File: config.mk
export PLATFORM = ihp-sg13g2
export DESIGN_NAME = fp_add_arbiter
export DESIGN_NICKNAME = d
export VERILOG_FILES = /design/src/rtl/fp_add_arb_pkg.sv /design/src/rtl/rr_arb2.sv /design/src/rtl/fp_add_arbiter.sv
export SDC_FILE = /design/constraint.sdc
export NUM_CORES = 1
export LEC_CHECK = 0
export ABC_AREA = 1
export CORE_AREA = 18 18 152 155
export DETAILED_ROUTE_END_ITERATION = 10
export DIE_AREA = 0 0 170 173
export DONT_BUFFER_PORTS = 1
export PLACE_DENSITY = 0.73
export SYNTH_ARGS = -nofsm -noshare
export SYNTH_HDL_FRONTEND = slang
export SYNTH_SLANG_ARGS = --single-unit
export TNS_END_PERCENT = 50
File: constraint.sdc
create_clock -name clk -period 1.35 [get_ports clk]
set_input_delay 0.2025 -clock clk [delete_from_list [all_inputs] [get_ports clk]]
set_output_delay 0.2025 -clock clk [all_outputs]
set_load 0.02 [all_outputs]
File: src/rtl/fp_add_arb_pkg.sv
// Shared types and constants for the two-requester FP-add datapath arbiter.
package fp_add_arb_pkg;

    localparam int FP_WIDTH          = 32;
    localparam int DEF_SETTLE_CYCLES = 2;
    // Settle counter holds SETTLE_CYCLES-1, so 4 bits cover the 1..15 range.
    localparam int SETTLE_CNT_W      = 4;

    typedef enum logic [1:0] {
        IDLE   = 2'd0,
        SETTLE = 2'd1,
        RESP   = 2'd2
    } state_e;

    typedef logic req_id_t;

endpackage

File: src/rtl/rr_arb2.sv
// Two-input round-robin grant; purely combinational, zero latency.
// No backpressure of its own: the caller decides whether a grant is consumed.
module rr_arb2
    import fp_add_arb_pkg::*;
(
    input  logic [1:0] valid,
    input  req_id_t    last_grant,
    output logic       grant_valid,
    output req_id_t    grant_id
);

    always_comb begin
        grant_valid = |valid;
        grant_id    = 1'b0;
        case (valid)
            2'b10:   grant_id = 1'b1;
            2'b11:   grant_id = ~last_grant;
            default: grant_id = 1'b0;
        endcase
    end

endmodule

File: src/rtl/fp_add_arbiter.sv
// Shares one combinational FP-add datapath between two requesters, round-robin.
// Result is registered SETTLE_CYCLES edges after accept and held until rsp_ready.
module fp_add_arbiter
    import fp_add_arb_pkg::*;
#(
    parameter int WIDTH         = FP_WIDTH,
    parameter int SETTLE_CYCLES = DEF_SETTLE_CYCLES,
    parameter int CNT_W         = 16
) (
    input  logic             clk,
    input  logic             rst_n,
    input  logic             req0_valid,
    output logic             req0_ready,
    input  logic [WIDTH-1:0] req0_a,
    input  logic [WIDTH-1:0] req0_b,
    input  logic             req1_valid,
    output logic             req1_ready,
    input  logic [WIDTH-1:0] req1_a,
    input  logic [WIDTH-1:0] req1_b,
    output logic [WIDTH-1:0] dp_a,
    output logic [WIDTH-1:0] dp_b,
    input  logic [WIDTH-1:0] dp_sum,
    output logic             rsp_valid,
    input  logic             rsp_ready,
    output logic             rsp_id,
    output logic [WIDTH-1:0] rsp_sum,
    output logic             busy,
    output logic [CNT_W-1:0] op_count
);

    localparam logic [SETTLE_CNT_W-1:0] CNT_LOAD = SETTLE_CNT_W'(SETTLE_CYCLES - 1);

    state_e                  state_q, state_d;
    logic [SETTLE_CNT_W-1:0] cnt_q, cnt_d;
    logic [WIDTH-1:0]        dp_a_q, dp_a_d, dp_b_q, dp_b_d;
    logic [WIDTH-1:0]        rsp_sum_q, rsp_sum_d;
    req_id_t                 rsp_id_q, rsp_id_d, cur_id_q, cur_id_d;
    req_id_t                 last_grant_q, last_grant_d;
    logic                    rsp_valid_q, rsp_valid_d;
    logic [CNT_W-1:0]        op_count_q, op_count_d;

    logic    grant_valid;
    req_id_t grant_id;

    rr_arb2 u_rr_arb2 (
        .valid       ({req1_valid, req0_valid}),
        .last_grant  (last_grant_q),
        .grant_valid (grant_valid),
        .grant_id    (grant_id)
    );

    always_comb begin
        state_d      = state_q;
        cnt_d        = cnt_q;
        dp_a_d       = dp_a_q;
        dp_b_d       = dp_b_q;
        rsp_sum_d    = rsp_sum_q;
        rsp_id_d     = rsp_id_q;
        cur_id_d     = cur_id_q;
        last_grant_d = last_grant_q;
        rsp_valid_d  = rsp_valid_q;
        op_count_d   = op_count_q;
        req0_ready   = 1'b0;
        req1_ready   = 1'b0;

        case (state_q)
            IDLE: begin
                req0_ready = grant_valid && (grant_id == 1'b0);
                req1_ready = grant_valid && (grant_id == 1'b1);
                // A grant always lands on a valid requester, so it is the accept.
                if (grant_valid) begin
                    dp_a_d   = grant_id ? req1_a : req0_a;
                    dp_b_d   = grant_id ? req1_b : req0_b;
                    cur_id_d = grant_id;
                    cnt_d    = CNT_LOAD;
                    state_d  = SETTLE;
                end
            end
            SETTLE: begin
                if (cnt_q == '0) begin
                    rsp_sum_d   = dp_sum;
                    rsp_id_d    = cur_id_q;
                    rsp_valid_d = 1'b1;
                    state_d     = RESP;
                end else begin
                    cnt_d = cnt_q - SETTLE_CNT_W'(1);
                end
            end
            RESP: begin
                if (rsp_ready) begin
                    rsp_valid_d  = 1'b0;
                    op_count_d   = op_count_q + CNT_W'(1);
                    last_grant_d = rsp_id_q;
                    state_d      = IDLE;
                end
            end
            default: state_d = IDLE;
        endcase
    end

    always_ff @(posedge clk or negedge rst_n) begin
        if (!rst_n) begin
            state_q      <= IDLE;
            cnt_q        <= '0;
            dp_a_q       <= '0;
            dp_b_q       <= '0;
            rsp_sum_q    <= '0;
            rsp_id_q     <= 1'b0;
            cur_id_q     <= 1'b0;
            last_grant_q <= 1'b1;
            rsp_valid_q  <= 1'b0;
            op_count_q   <= '0;
        end else begin
            state_q      <= state_d;
            cnt_q        <= cnt_d;
            dp_a_q       <= dp_a_d;
            dp_b_q       <= dp_b_d;
            rsp_sum_q    <= rsp_sum_d;
            rsp_id_q     <= rsp_id_d;
            cur_id_q     <= cur_id_d;
            last_grant_q <= last_grant_d;
            rsp_valid_q  <= rsp_valid_d;
            op_count_q   <= op_count_d;
        end
    end

    assign dp_a      = dp_a_q;
    assign dp_b      = dp_b_q;
    assign rsp_sum   = rsp_sum_q;
    assign rsp_id    = rsp_id_q;
    assign rsp_valid = rsp_valid_q;
    assign op_count  = op_count_q;
    assign busy      = (state_q != IDLE);

endmodule

* After elaboration in Yosys (flattened, before gate mapping) *
Index checks and enable logic that the tools add are counted.

word-level totals
  flip-flop bits (word level) = 122
  latch bits = 0
  memory bits (writable) = 0
  ROM bits = 0
  bits of input ports = 165
  output and inout bits = 117
  logic and storage cells = 51
  memories kept = 0

cells by class
  $add $sub $neg = 2
  multiply operators = 0
  divide/modulo/power cells = 0
  magnitude comparators = 0
  equality and inequality tests = 8
  shift-type cells = 0
  muxes and demuxes = 15
  bitwise gates (word level) = 2
  reduce and logical (&&, ||, !) cells = 14

operators with widths
  kind                     number
  $mux W32                 2
  $add A16 B1 Y16 const B  1
  $reduce_and A3 Y1        3
  $mux W4                  2
  $ne A2 B2 Y1 const B     4
  $pmux W4 S2              1
  $eq A2 B2 Y1 const B     3
  $mux W2                  3
  $pmux W2 S3              1
  $reduce_and A2 Y1        3
  $reduce_bool A2 Y1       3
  $logic_not A4 Y1         1
  $mux W1                  4
  $pmux W1 S2              2
  $sub A4 B1 Y4 const B    1
  $eq A2 B1 Y1 const B     1
  $logic_and A1 B1 Y1      2
  $logic_not A2 Y1         1
  $not A1 Y1               2
  $reduce_or A2 Y1         1

* Longest topological paths before layout *
Gate-level depths: netlist (run 1).

  word-level depth = 5
  gate-level depth with buffers = 9
  mapped depth without buffers = 9

* Cells and area by module *
Synthesis (run 1) repeated with hierarchy kept, for this count alone.

second synthesis, totals
  cell total of the unflattened synthesis = 517
  area, all modules = 9483.2 um^2

modules (own cells, without submodules)
  module          instances  cells an instance  area an instance (um^2)
  fp_add_arbiter  1          514                9448.8
  rr_arb2         1          3                  34.5

* Least setup slack after synthesis (run 1) *
Ideal clock, no wire load.

  kind = reg2reg
  start = register op_count_q[0] (netlist: op_count[0])
  end = register op_count_q[15] (netlist: op_count[15])
  data arrival time = 1073 ps
  required time = 1226 ps
  slack = 153 ps
  cell stages (with the launch flop) = 9
  buffers on the path = 0
  period minus slack after synthesis = 1197 ps
  path through = dfrbpq_1 > nand2_2 > nor2_2 > nand4_1 > nor3_2 > nand3_1 > nor3_2 > nand3_1 > xnor2_1

on the way
  word-level cells in the longest chain between the ends = 1

ends and longest elaborated chain
  element                 RTL line               RTL
  start, declared         fp_add_arbiter.sv:40   logic [CNT_W-1:0] op_count_q, op_count_d;
  start signal, assigned  fp_add_arbiter.sv:123  op_count_q <= op_count_d;
  $add A16 B1 Y16         fp_add_arbiter.sv:92   op_count_d = op_count_q + CNT_W'(1);

Every way passes these cells.
A chain may end at the register's enable or synchronous reset.

* Worst setup path in the final report (run 1) *
  start = register last_grant_q
  end = register dp_b_q[30] (netlist: dp_b[30])

on the way
  word-level cells in the longest chain between the ends = 3

ends and longest elaborated chain
  element                 RTL line               RTL
  start, declared         fp_add_arbiter.sv:38   req_id_t last_grant_q, last_grant_d;
  start signal, assigned  fp_add_arbiter.sv:121  last_grant_q <= last_grant_d;
  $not A1 Y1              rr_arb2.sv:17          2'b11: grant_id = ~last_grant;
  $pmux W1 S2             rr_arb2.sv:15          case (valid)
  $mux W32                fp_add_arbiter.sv:73   dp_b_d = grant_id ? req1_b : req0_b;
  end signal, assigned    fp_add_arbiter.sv:117  dp_b_q <= dp_b_d;
  end, declared           fp_add_arbiter.sv:35   logic [WIDTH-1:0] dp_a_q, dp_a_d, dp_b_q, dp_b_d;

Every way passes these cells.

==> impl_metrics.json, run 1 <==
{
  "intPower_mw": 10.3,
  "grt_pass1_vias": 4749,
  "fanout_violations": 1,
  "cts_tree": "built",
  "drt_iter0_drc": 392,
  "switching_share_pct": 29.6,
  "clock-root-buffer": "buf_4",
  "metal3_usage_pct": 17.0,
  "drtAntennaViolNets": 0,
  "syn_inst": 527,
  "cp_slowest_stage_delay_ps": 370,
  "final_common_cell": "dlygate4sd3_1",
  "diodes": 0,
  "use_metal4_pct": 0.969,
  "rsz0062_at_grt": "yes",
  "combPwrFrac_pct": 20.6,
  "worstPathArrival_ps": 1610,
  "clkSinkCount": 122,
  "core_mm2": 0.0182,
  "synth-seq-cells": 122,
  "p_clk_share_pct": 19.6,
  "drc": 0,
  "boundaryPins": 282,
  "maxCapViolations": 0,
  "muxShareOfSynthArea_pct": 6.21,
  "grt_max_degree": 123,
  "io_buffers": 0,
  "wl_per_cell_um": 36.7,
  "grt-ovfl-total": 0,
  "synth-compound-area-share_pct": 9.17,
  "finalMaxSlewViolations": 0,
  "path_buf_inv": 3,
  "drive_above_1_share_pct": 9.73,
  "num_vias": 5025,
  "worst-setup-path-type": "flip-flop to flip-flop",
  "power_leakage_nw": 443,
  "clk_pin_slew_ps": 40,
  "synth_area_mm2": 0.00964,
  "syn_to_final_growth_pct": 39.5,
  "p_switching_mw": 4.34,
  "min_period_ps": 1300,
  "postRouteWirelength_um": 28300,
  "ys.flop_type": "dfrbpq_1",
  "insertion_delay_ps": 430,
  "viasPerCell": 6.52,
  "cp_slowest_cell": "dlygate4sd3_1",
  "initial_core_util_pct": 53.1,
  "ys_seq_area_share_pct": 62.0,
  "synth.avg_cell_area_um2": 18.3,
  "use_metal2_pct": 29.9,
  "worstSetupStartpointType": "flip-flop",
  "path_delay_family": "buffers and inverters",
  "grt_most_used_layer": "Metal2",
  "cpMostUsedCell": "buf_1",
  "synth.distinct_cells": 22,
  "gp_congestion": 0.621,
  "crit_chain": "o21ai_1 > buf_1 > buf_1 > a21oi_1 > a22oi_1 > dlygate4sd3_1",
  "die_w_um": 170,
  "grt_util_all_layers_pct": 11.6,
  "h-tree-depth": 5,
  "clockBufferDepth": 3,
  "skew_ps": 14.5,
  "max-vdd-ir-drop_mv": 13.7,
  "worst_pin_slew_ps": 202,
  "required_ps": 1660,
  "finalCritPeriodShare_pct": 96.6,
  "fmax_ghz": 0.767,
  "dp_hpwl_um": 16800,
  "violations": "negative hold slack, max-fanout violations",
  "synth_xor_area_share_pct": 2.11,
  "firstDrtPassIters": 5,
  "numCtsBuffers": 49,
  "dieHeight_um": 173,
  "end_kind": "flip-flop",
  "critPathMaxFanout": 8,
  "mostFrequentLayoutCells": "161 x dlygate4sd3_1, 123 x nand2_1, 121 x dfrbpq_1",
  "antenna_found_initial": 0,
  "nWellTaps": 0,
  "nets": 932,
  "fp-row-count": 36,
  "p_seq_share_pct": 59.8,
  "status": "complete, but fails checks",
  "slew_headroom_pct": 92.0,
  "synth-simple-area-share_pct": 14.6,
  "grt_first_pass_wirelength_um": 37700,
  "final_area_mm2": 0.0134,
  "dpl_cell_area_mm2": 0.00986,
  "setup_violations": 0,
  "hold_viol_final": 122,
  "holdWs_ps": -121,
  "ys_warn_count": 1,
  "synth_comb_area_leader": "simple AND/OR/NAND/NOR gates",
  "die_area_mm2": 0.0294,
  "syn-num-nets": 692,
  "power.density_mw_per_mm2": 1090,
  "min_path_type": "primary input to async pin"
}
## power groups by stage
stage	clock network [mW]	registers [mW]	logic, mW
3_3_place_gp	0	8.76	2.33
3_5_place_dp	0	8.76	2.48
4_1_cts	2.85	8.74	2.78
2_1_floorplan	0	8.42	1.82
6_report	2.88	8.78	3.03
5_1_grt	3.10	8.89	3.31
## per-layer routing
metal / vias up / wire length (um)
Metal2: 2424 / 15000
Metal1: 2314 / -
Metal4: 6 / 2010
Metal3: 281 / 11300
Metal5: - / 32
## final cells by class
class	count	area, um^2
inverter	61	334
multi-input combinational	314	3110
clock inverter	6	32.7
timing repair buffer	219	3130
clock buffer	49	856
sequential	122	5980
fill	637	4710
## worst reg2reg max path, stage delays in order, from the launching register on
cell and delay [ps]:
dfrbpq_2 190, o21ai_1 150, buf_1 200, buf_1 140, a21oi_1 70, a22oi_1 70
dlygate4sd3_1 370
## metrics by stage
step,TNS (ps),utilization (%),setup WS (ps),total power [mW],cells
6_report,0,74.1,46.4,14.7,771
5_1_grt,-215,74.1,-67.4,15.3,771
2_1_floorplan,0,-,153,10.2,527
3_3_place_gp,0,54.3,179,11.1,552
4_1_cts,0,70.5,11.8,14.4,734
3_5_place_dp,0,54.3,145,11.2,553
## cells in the mapped netlist (3+ instances only)
cell	n	share of area, %
nand2_1	124	9.3
dfrbpq_1	122	62
inv_1	61	3.4
a22oi_1	39	4.4
a21oi_1	36	3.4
mux2_1	33	6.2
nand3_1	31	2.9
buf_1	21	1.6
o21ai_1	12	1.1
xnor2_1	11	1.7
nor2_1	10	0.75
buf_2	9	0.85
nor2b_1	3	0.28
xor2_1	3	0.45
## worst paths after layout
check,start,end,slack (ps),depth (start not counted)
worst min register to register,cnt_q[3],cnt_q[3],290,2
max in group asynchronous,rst_n,dp_a[20],1360,0
worst max-delay path,last_grant_q,dp_b[30],50,6
worst min-delay path,rst_n,rsp_sum[9],-120,0
min in group clk,req1_valid,dp_b[25],140,5
worst max register to register,last_grant_q,dp_b[30],50,6
## sequential cells by signal, summed over array words and instances (netlist names)
name / count
dp_a: 32
dp_b: 32
rsp_sum: 32
op_count: 16
cnt_q: 4
state_q: 2
cur_id_q: 1
last_grant_q: 1
rsp_id: 1
rsp_valid: 1
## kinds of logic after synthesis
group           count (synthesis)
compound gates                 89
xor+xnor                       14
buf+inv                        91
flops                         122
mux                            33
simple gates                  178
## timing repair
| action | CTS | global route |
|---|---|---|
| pin swaps | 1 | 2 |
| endpoints found under the setup margin | 2 | 14 |
| hold endpoints to repair | 189 | 121 |
| hold buffers | 123 | 40 |
| resized for setup | 7 | 7 |
| cloned | 0 | 0 |
| setup buffers | 3 | 1 |
Note: power is estimated with default switching activity, not from simulation.
==> run 2, diff against run 1 <==
==> constraint.sdc (replaced) <==
create_clock -name clk -period 1.35 [get_ports clk]
set_input_delay 0.27 -clock clk [delete_from_list [all_inputs] [get_ports clk]]
set_output_delay 0.27 -clock clk [all_outputs]
set_load 0.02 [all_outputs]
==> run 2 against run 1 <==
Compared with the run above: the flow still finishes with violations (negative hold slack, max-fanout violations); critical path depth fell by 1; combinational power rose by 2%; non-clock buffer count rose by 2; worst hold slack improved by 99 ps; largest cell class unchanged; largest power group unchanged.
==> impl_metrics.json, run 2 (synthesized netlist as in run 1, its figures left out) <==
{
  "status": "complete, but fails checks",
  "violations": "negative hold slack, max-fanout violations",
  "worst_pin_slew_ps": 228,
  "maxCapViolations": 0,
  "path_delay_family": "buffers and inverters",
  "mostFrequentLayoutCells": "159 x dlygate4sd3_1, 124 x nand2_1, 120 x dfrbpq_1",
  "postRouteWirelength_um": 29200,
  "path_buf_inv": 3,
  "min_period_ps": 1330,
  "fin_cells": 773,
  "nWellTaps": 0,
  "finalMaxSlewViolations": 0,
  "clock-root-buffer": "buf_4",
  "boundaryPins": 282,
  "core_mm2": 0.0182,
  "rsz0062_at_grt": "yes",
  "multi_input_area_mm2": 0.00311,
  "fmax_ghz": 0.753,
  "grt_max_degree": 118,
  "regArea_mm2": 0.00598,
  "end_kind": "primary output",
  "worst-setup-path-type": "flip-flop to primary output",
  "holdWs_ps": -22.3,
  "clockBufferDepth": 3,
  "viasPerCell": 6.67,
  "power.density_mw_per_mm2": 1090,
  "antenna_found_initial": 0,
  "grt-ovfl-total": 0,
  "insertion_delay_ps": 430,
  "wl_per_cell_um": 37.7,
  "num_vias": 5155,
  "min_path_type": "primary input to async pin",
  "diodes": 0,
  "worstPathArrival_ps": 1060,
  "critPathMaxFanout": 8,
  "firstDrtPassIters": 5,
  "dieHeight_um": 173,
  "h-tree-depth": 5,
  "finalCritPeriodShare_pct": 98.3,
  "drtAntennaViolNets": 0,
  "fill_cells": 659,
  "cp_slowest_cell": "dfrbpq_2",
  "numCtsBuffers": 49,
  "grt_pass1_vias": 4746,
  "die_area_mm2": 0.0294,
  "die_w_um": 170,
  "initial_core_util_pct": 53.1,
  "dp_hpwl_um": 16900,
  "fanout_violations": 2,
  "grt_first_pass_wirelength_um": 38800,
  "final_common_cell": "dlygate4sd3_1",
  "crit_chain": "o21ai_1 > buf_2 > nor2_2 > buf_8 > buf_16",
  "required_ps": 1080,
  "drt_iter0_drc": 471,
  "syn_to_final_growth_pct": 40.4,
  "slew_headroom_pct": 90.9,
  "io_buffers": 0,
  "worstSetupStartpointType": "flip-flop",
  "hold_viol_final": 17,
  "grt_util_all_layers_pct": 12.0,
  "drc": 0,
  "clkSinkCount": 122,
  "drive_above_1_share_pct": 10.2,
  "skew_ps": 14.9,
  "gp_congestion": 0.617,
  "setup_violations": 0,
  "fp-row-count": 36,
  "max-vdd-ir-drop_mv": 24.2,
  "clk_pin_slew_ps": 30,
  "nets": 934,
  "post-place-cells": 553,
  "cp_slowest_stage_delay_ps": 190,
  "power_leakage_nw": 435,
  "cts_tree": "built",
  "fin_tns_setup_ps": 0
}
-- run 2: worst reg2reg max path, stage delays in order, from the launching register on --
cell	delay [ps]
dfrbpq_2	190
nor2_2	100
o21ai_1	100
buf_1	100
buf_2	120
buf_1	160
buf_2	150
nand2_1	70
nand3_1	120
-- run 2: final cells by class --
| type | instances | share of cell area, % |
|---|---|---|
| Clock inverter | 6 | 0.241 |
| Sequential cell | 122 | 44.2 |
| Inverter | 61 | 2.49 |
| Timing Repair Buffer | 221 | 23.8 |
| Clock buffer | 49 | 6.33 |
| Multi-Input combinational cell | 314 | 23.0 |
-- run 2: timing repair --
action / CTS / global route
setup buffers: 2 / 3
pin swaps: 3 / 3
setup endpoints to repair: 2 / 4
endpoints found under the hold margin: 103 / 38
resized for setup: 11 / 5
hold buffers: 123 / 37
cloned: 0 / 0
-- run 2: power by group --
part	internal, mW	total, mW	switching (mW)
clock network	1.77	2.88	1.11
logic	1.50	3.09	1.58
registers	7.11	8.81	1.70
-- run 2: stage by stage --
step	util (%)	setup WS (ps)	power [mW]	cell area, um^2	hold WS, ps
after detailed placement	54.4	129	11.2	9870	282
after global placement	54.4	154	11.1	9870	276
final	74.5	22.7	14.8	13500	-22.3
after CTS	70.8	-8.01	14.4	12900	-17.2
after global routing	74.5	-84.8	15.4	13500	1.72
after floorplan	-	153	10.2	9640	262
-- run 2: worst paths after layout --
check | startpoint | endpoint | slack (ps) | cells after the start
max | last_grant_q | req1_ready | 20 | 5
min | rst_n | dp_b[13] | -20 | 0
max reg2reg | state_q[1] | dp_b[6] | 90 | 8
min reg2reg | cnt_q[3] | cnt_q[3] | 290 | 2
max in group asynchronous | rst_n | rsp_sum[3] | 840 | 1
min in group clk | req0_b[22] | dp_b[22] | 10 | 2
-- run 2: per-layer routing --
metal | wire length (um) | track usage (%) | up-vias
Metal4 | 2150 | 0.742 | 6
Metal5 | 61 | 0.0485 | -
Metal2 | 15800 | 32.2 | 2530
Metal1 | - | - | 2318
Metal3 | 11200 | 16.8 | 301
==> run 3, diff against run 2 <==
- CORE_AREA: 18 18 152 155 -> 18 18 164 167
- DIE_AREA: 0 0 170 173 -> 0 0 182 185
- PLACE_DENSITY: 0.73 -> not set
==> run 3 against run 2 <==
Compared with the run above: global-route usage decreased by 3.1 points; clock power increased by 70%; sequential share of layout area increased by 6.3 points; highest routed layer unchanged; worst hold slack improved by 37 ps; the flow finishes with violations (max-fanout violations); combinational power decreased by 15%; first-iteration DRC count decreased by 57%; worst setup slack improved by 30 ps; via count decreased by 19%.
==> impl_metrics.json, run 3 (synthesized netlist as in run 1, its figures left out) <==
{
  "nWellTaps": 0,
  "grt_pass1_vias": 4210,
  "final_common_cell": "nand2_1",
  "holdWs_ps": 14.7,
  "final_util_pct": 55.2,
  "initial_core_util_pct": 45.0,
  "min_path_type": "primary input to async pin",
  "max-vdd-ir-drop_mv": 16.2,
  "required_ps": 1080,
  "clock-root-buffer": "buf_8",
  "cts_tree": "built",
  "nets": 797,
  "core_mm2": 0.0214,
  "end_kind": "primary output",
  "maxCapViolations": 0,
  "skew_ps": 10.7,
  "violations": "max-fanout violations",
  "viasPerCell": 6.57,
  "gp_congestion": 0.607,
  "fmax_ghz": 0.771,
  "dp_slack_ps": 97.7,
  "syn_to_final_growth_pct": 22.7,
  "antenna_found_initial": 0,
  "numCtsBuffers": 49,
  "grt_max_degree": 123,
  "grt_first_pass_wirelength_um": 33000,
  "hold_viol_final": 0,
  "boundaryPins": 282,
  "firstDrtPassIters": 4,
  "rsz0062_at_grt": "yes",
  "cp-startpoint": "last_grant_q",
  "drive_above_1_share_pct": 11.6,
  "r2r-end": "op_count[14]",
  "clockBufferDepth": 3,
  "diodes": 0,
  "fanout_violations": 1,
  "worst_slack_ps": 52.5,
  "crit_end": "req0_ready",
  "fin_cells": 636,
  "wl_per_cell_um": 36.9,
  "insertion_delay_ps": 360,
  "final_area_mm2": 0.0118,
  "setup_violations": 0,
  "worstSetupStartpointType": "flip-flop",
  "power_leakage_nw": 696,
  "die_area_mm2": 0.0337,
  "dpl_cell_area_mm2": 0.00993,
  "postRouteWirelength_um": 23400,
  "h-tree-depth": 5,
  "dieHeight_um": 185,
  "die_w_um": 182,
  "reg2reg_slack_ps": 80,
  "status": "complete, but fails checks",
  "clk_pin_slew_ps": 20,
  "drtAntennaViolNets": 0,
  "clkSinkCount": 122,
  "grt-ovfl-total": 0,
  "regToRegStartpoint": "op_count[0]",
  "worst-setup-path-type": "flip-flop to primary output",
  "finalMaxSlewViolations": 0,
  "drt_iter0_drc": 202,
  "grt_util_all_layers_pct": 8.93,
  "mostFrequentLayoutCells": "124 x nand2_1, 122 x dfrbpq_1, 67 x inv_1",
  "num_vias": 4177,
  "dp_hpwl_um": 17700,
  "min_period_ps": 1300,
  "slew_headroom_pct": 92.0,
  "worst_pin_slew_ps": 201,
  "fp-row-count": 39,
  "critPathMaxFanout": 6,
  "worstPathArrival_ps": 1030,
  "ff2ff_path_depth": 11,
  "post-place-cells": 558,
  "power.density_mw_per_mm2": 1380,
  "io_buffers": 0,
  "drc": 0,
  "finalCritPeriodShare_pct": 96.1
}
-- run 3: per-layer routing --
layer	routed length [um]	GRT usage, %	up-vias	part of all wire [%]
Metal1	-	-	2055	-
Metal2	12100	22.0	1999	51
Metal3	10700	14.7	121	46
Metal4	632	0	2	2.7
Metal5	37	0	-	0.16
-- run 3: worst max-delay path: stages (launching register included) --
cell,delay (ps)
dfrbpq_1,180
o21ai_1,120
inv_1,80
nor2_2,80
buf_8,90
buf_4,110
-- run 3: power by group --
group | internal [mW] | switching (mW)
combinational | 1.27 | 1.37
clock | 3.52 | 1.38
sequential | 7.12 | 1.61
total | 11.9 | 4.36
-- run 3: how the worst min path moves through the flow --
stage / depth (start not counted) / to / slack [ps]
detailed placement: 2 / cnt_q[3] / 280
finish: 0 / op_count[7] / 10
global placement: 2 / cnt_q[3] / 280
global route: 2 / dp_b[25] / 2
floorplan: 2 / cnt_q[3] / 260
CTS: 2 / dp_a[12] / 4
-- run 3: area by class of cell --
| cell class | instances | area (um^2) |
|---|---|---|
| Fill cell | 1119 | 9610 |
| Sequential cell | 122 | 5980 |
| Multi-Input combinational cell | 314 | 3110 |
| Clock buffer | 49 | 1500 |
| Timing Repair Buffer | 84 | 875 |
| Inverter | 61 | 332 |
| Clock inverter | 6 | 32.7 |
-- run 3: repair_timing --
item | 4_1_cts | 5_1_grt
hold buffers | 1 | 17
pin swaps | 1 | 0
endpoints found under the hold margin | 1 | 17
gates resized for setup | 4 | 1
setup buffers | 3 | 2
endpoints found under the setup margin | 2 | 4
-- run 3: through the flow --
| step | power [mW] | TNS (ps) |
|---|---|---|
| final | 16.3 | 0 |
| after global routing | 16.9 | -118 |
| after CTS | 16.3 | 0 |
| after detailed placement | 11.3 | 0 |
| after global placement | 11.2 | 0 |
| after floorplan | 10.2 | 0 |
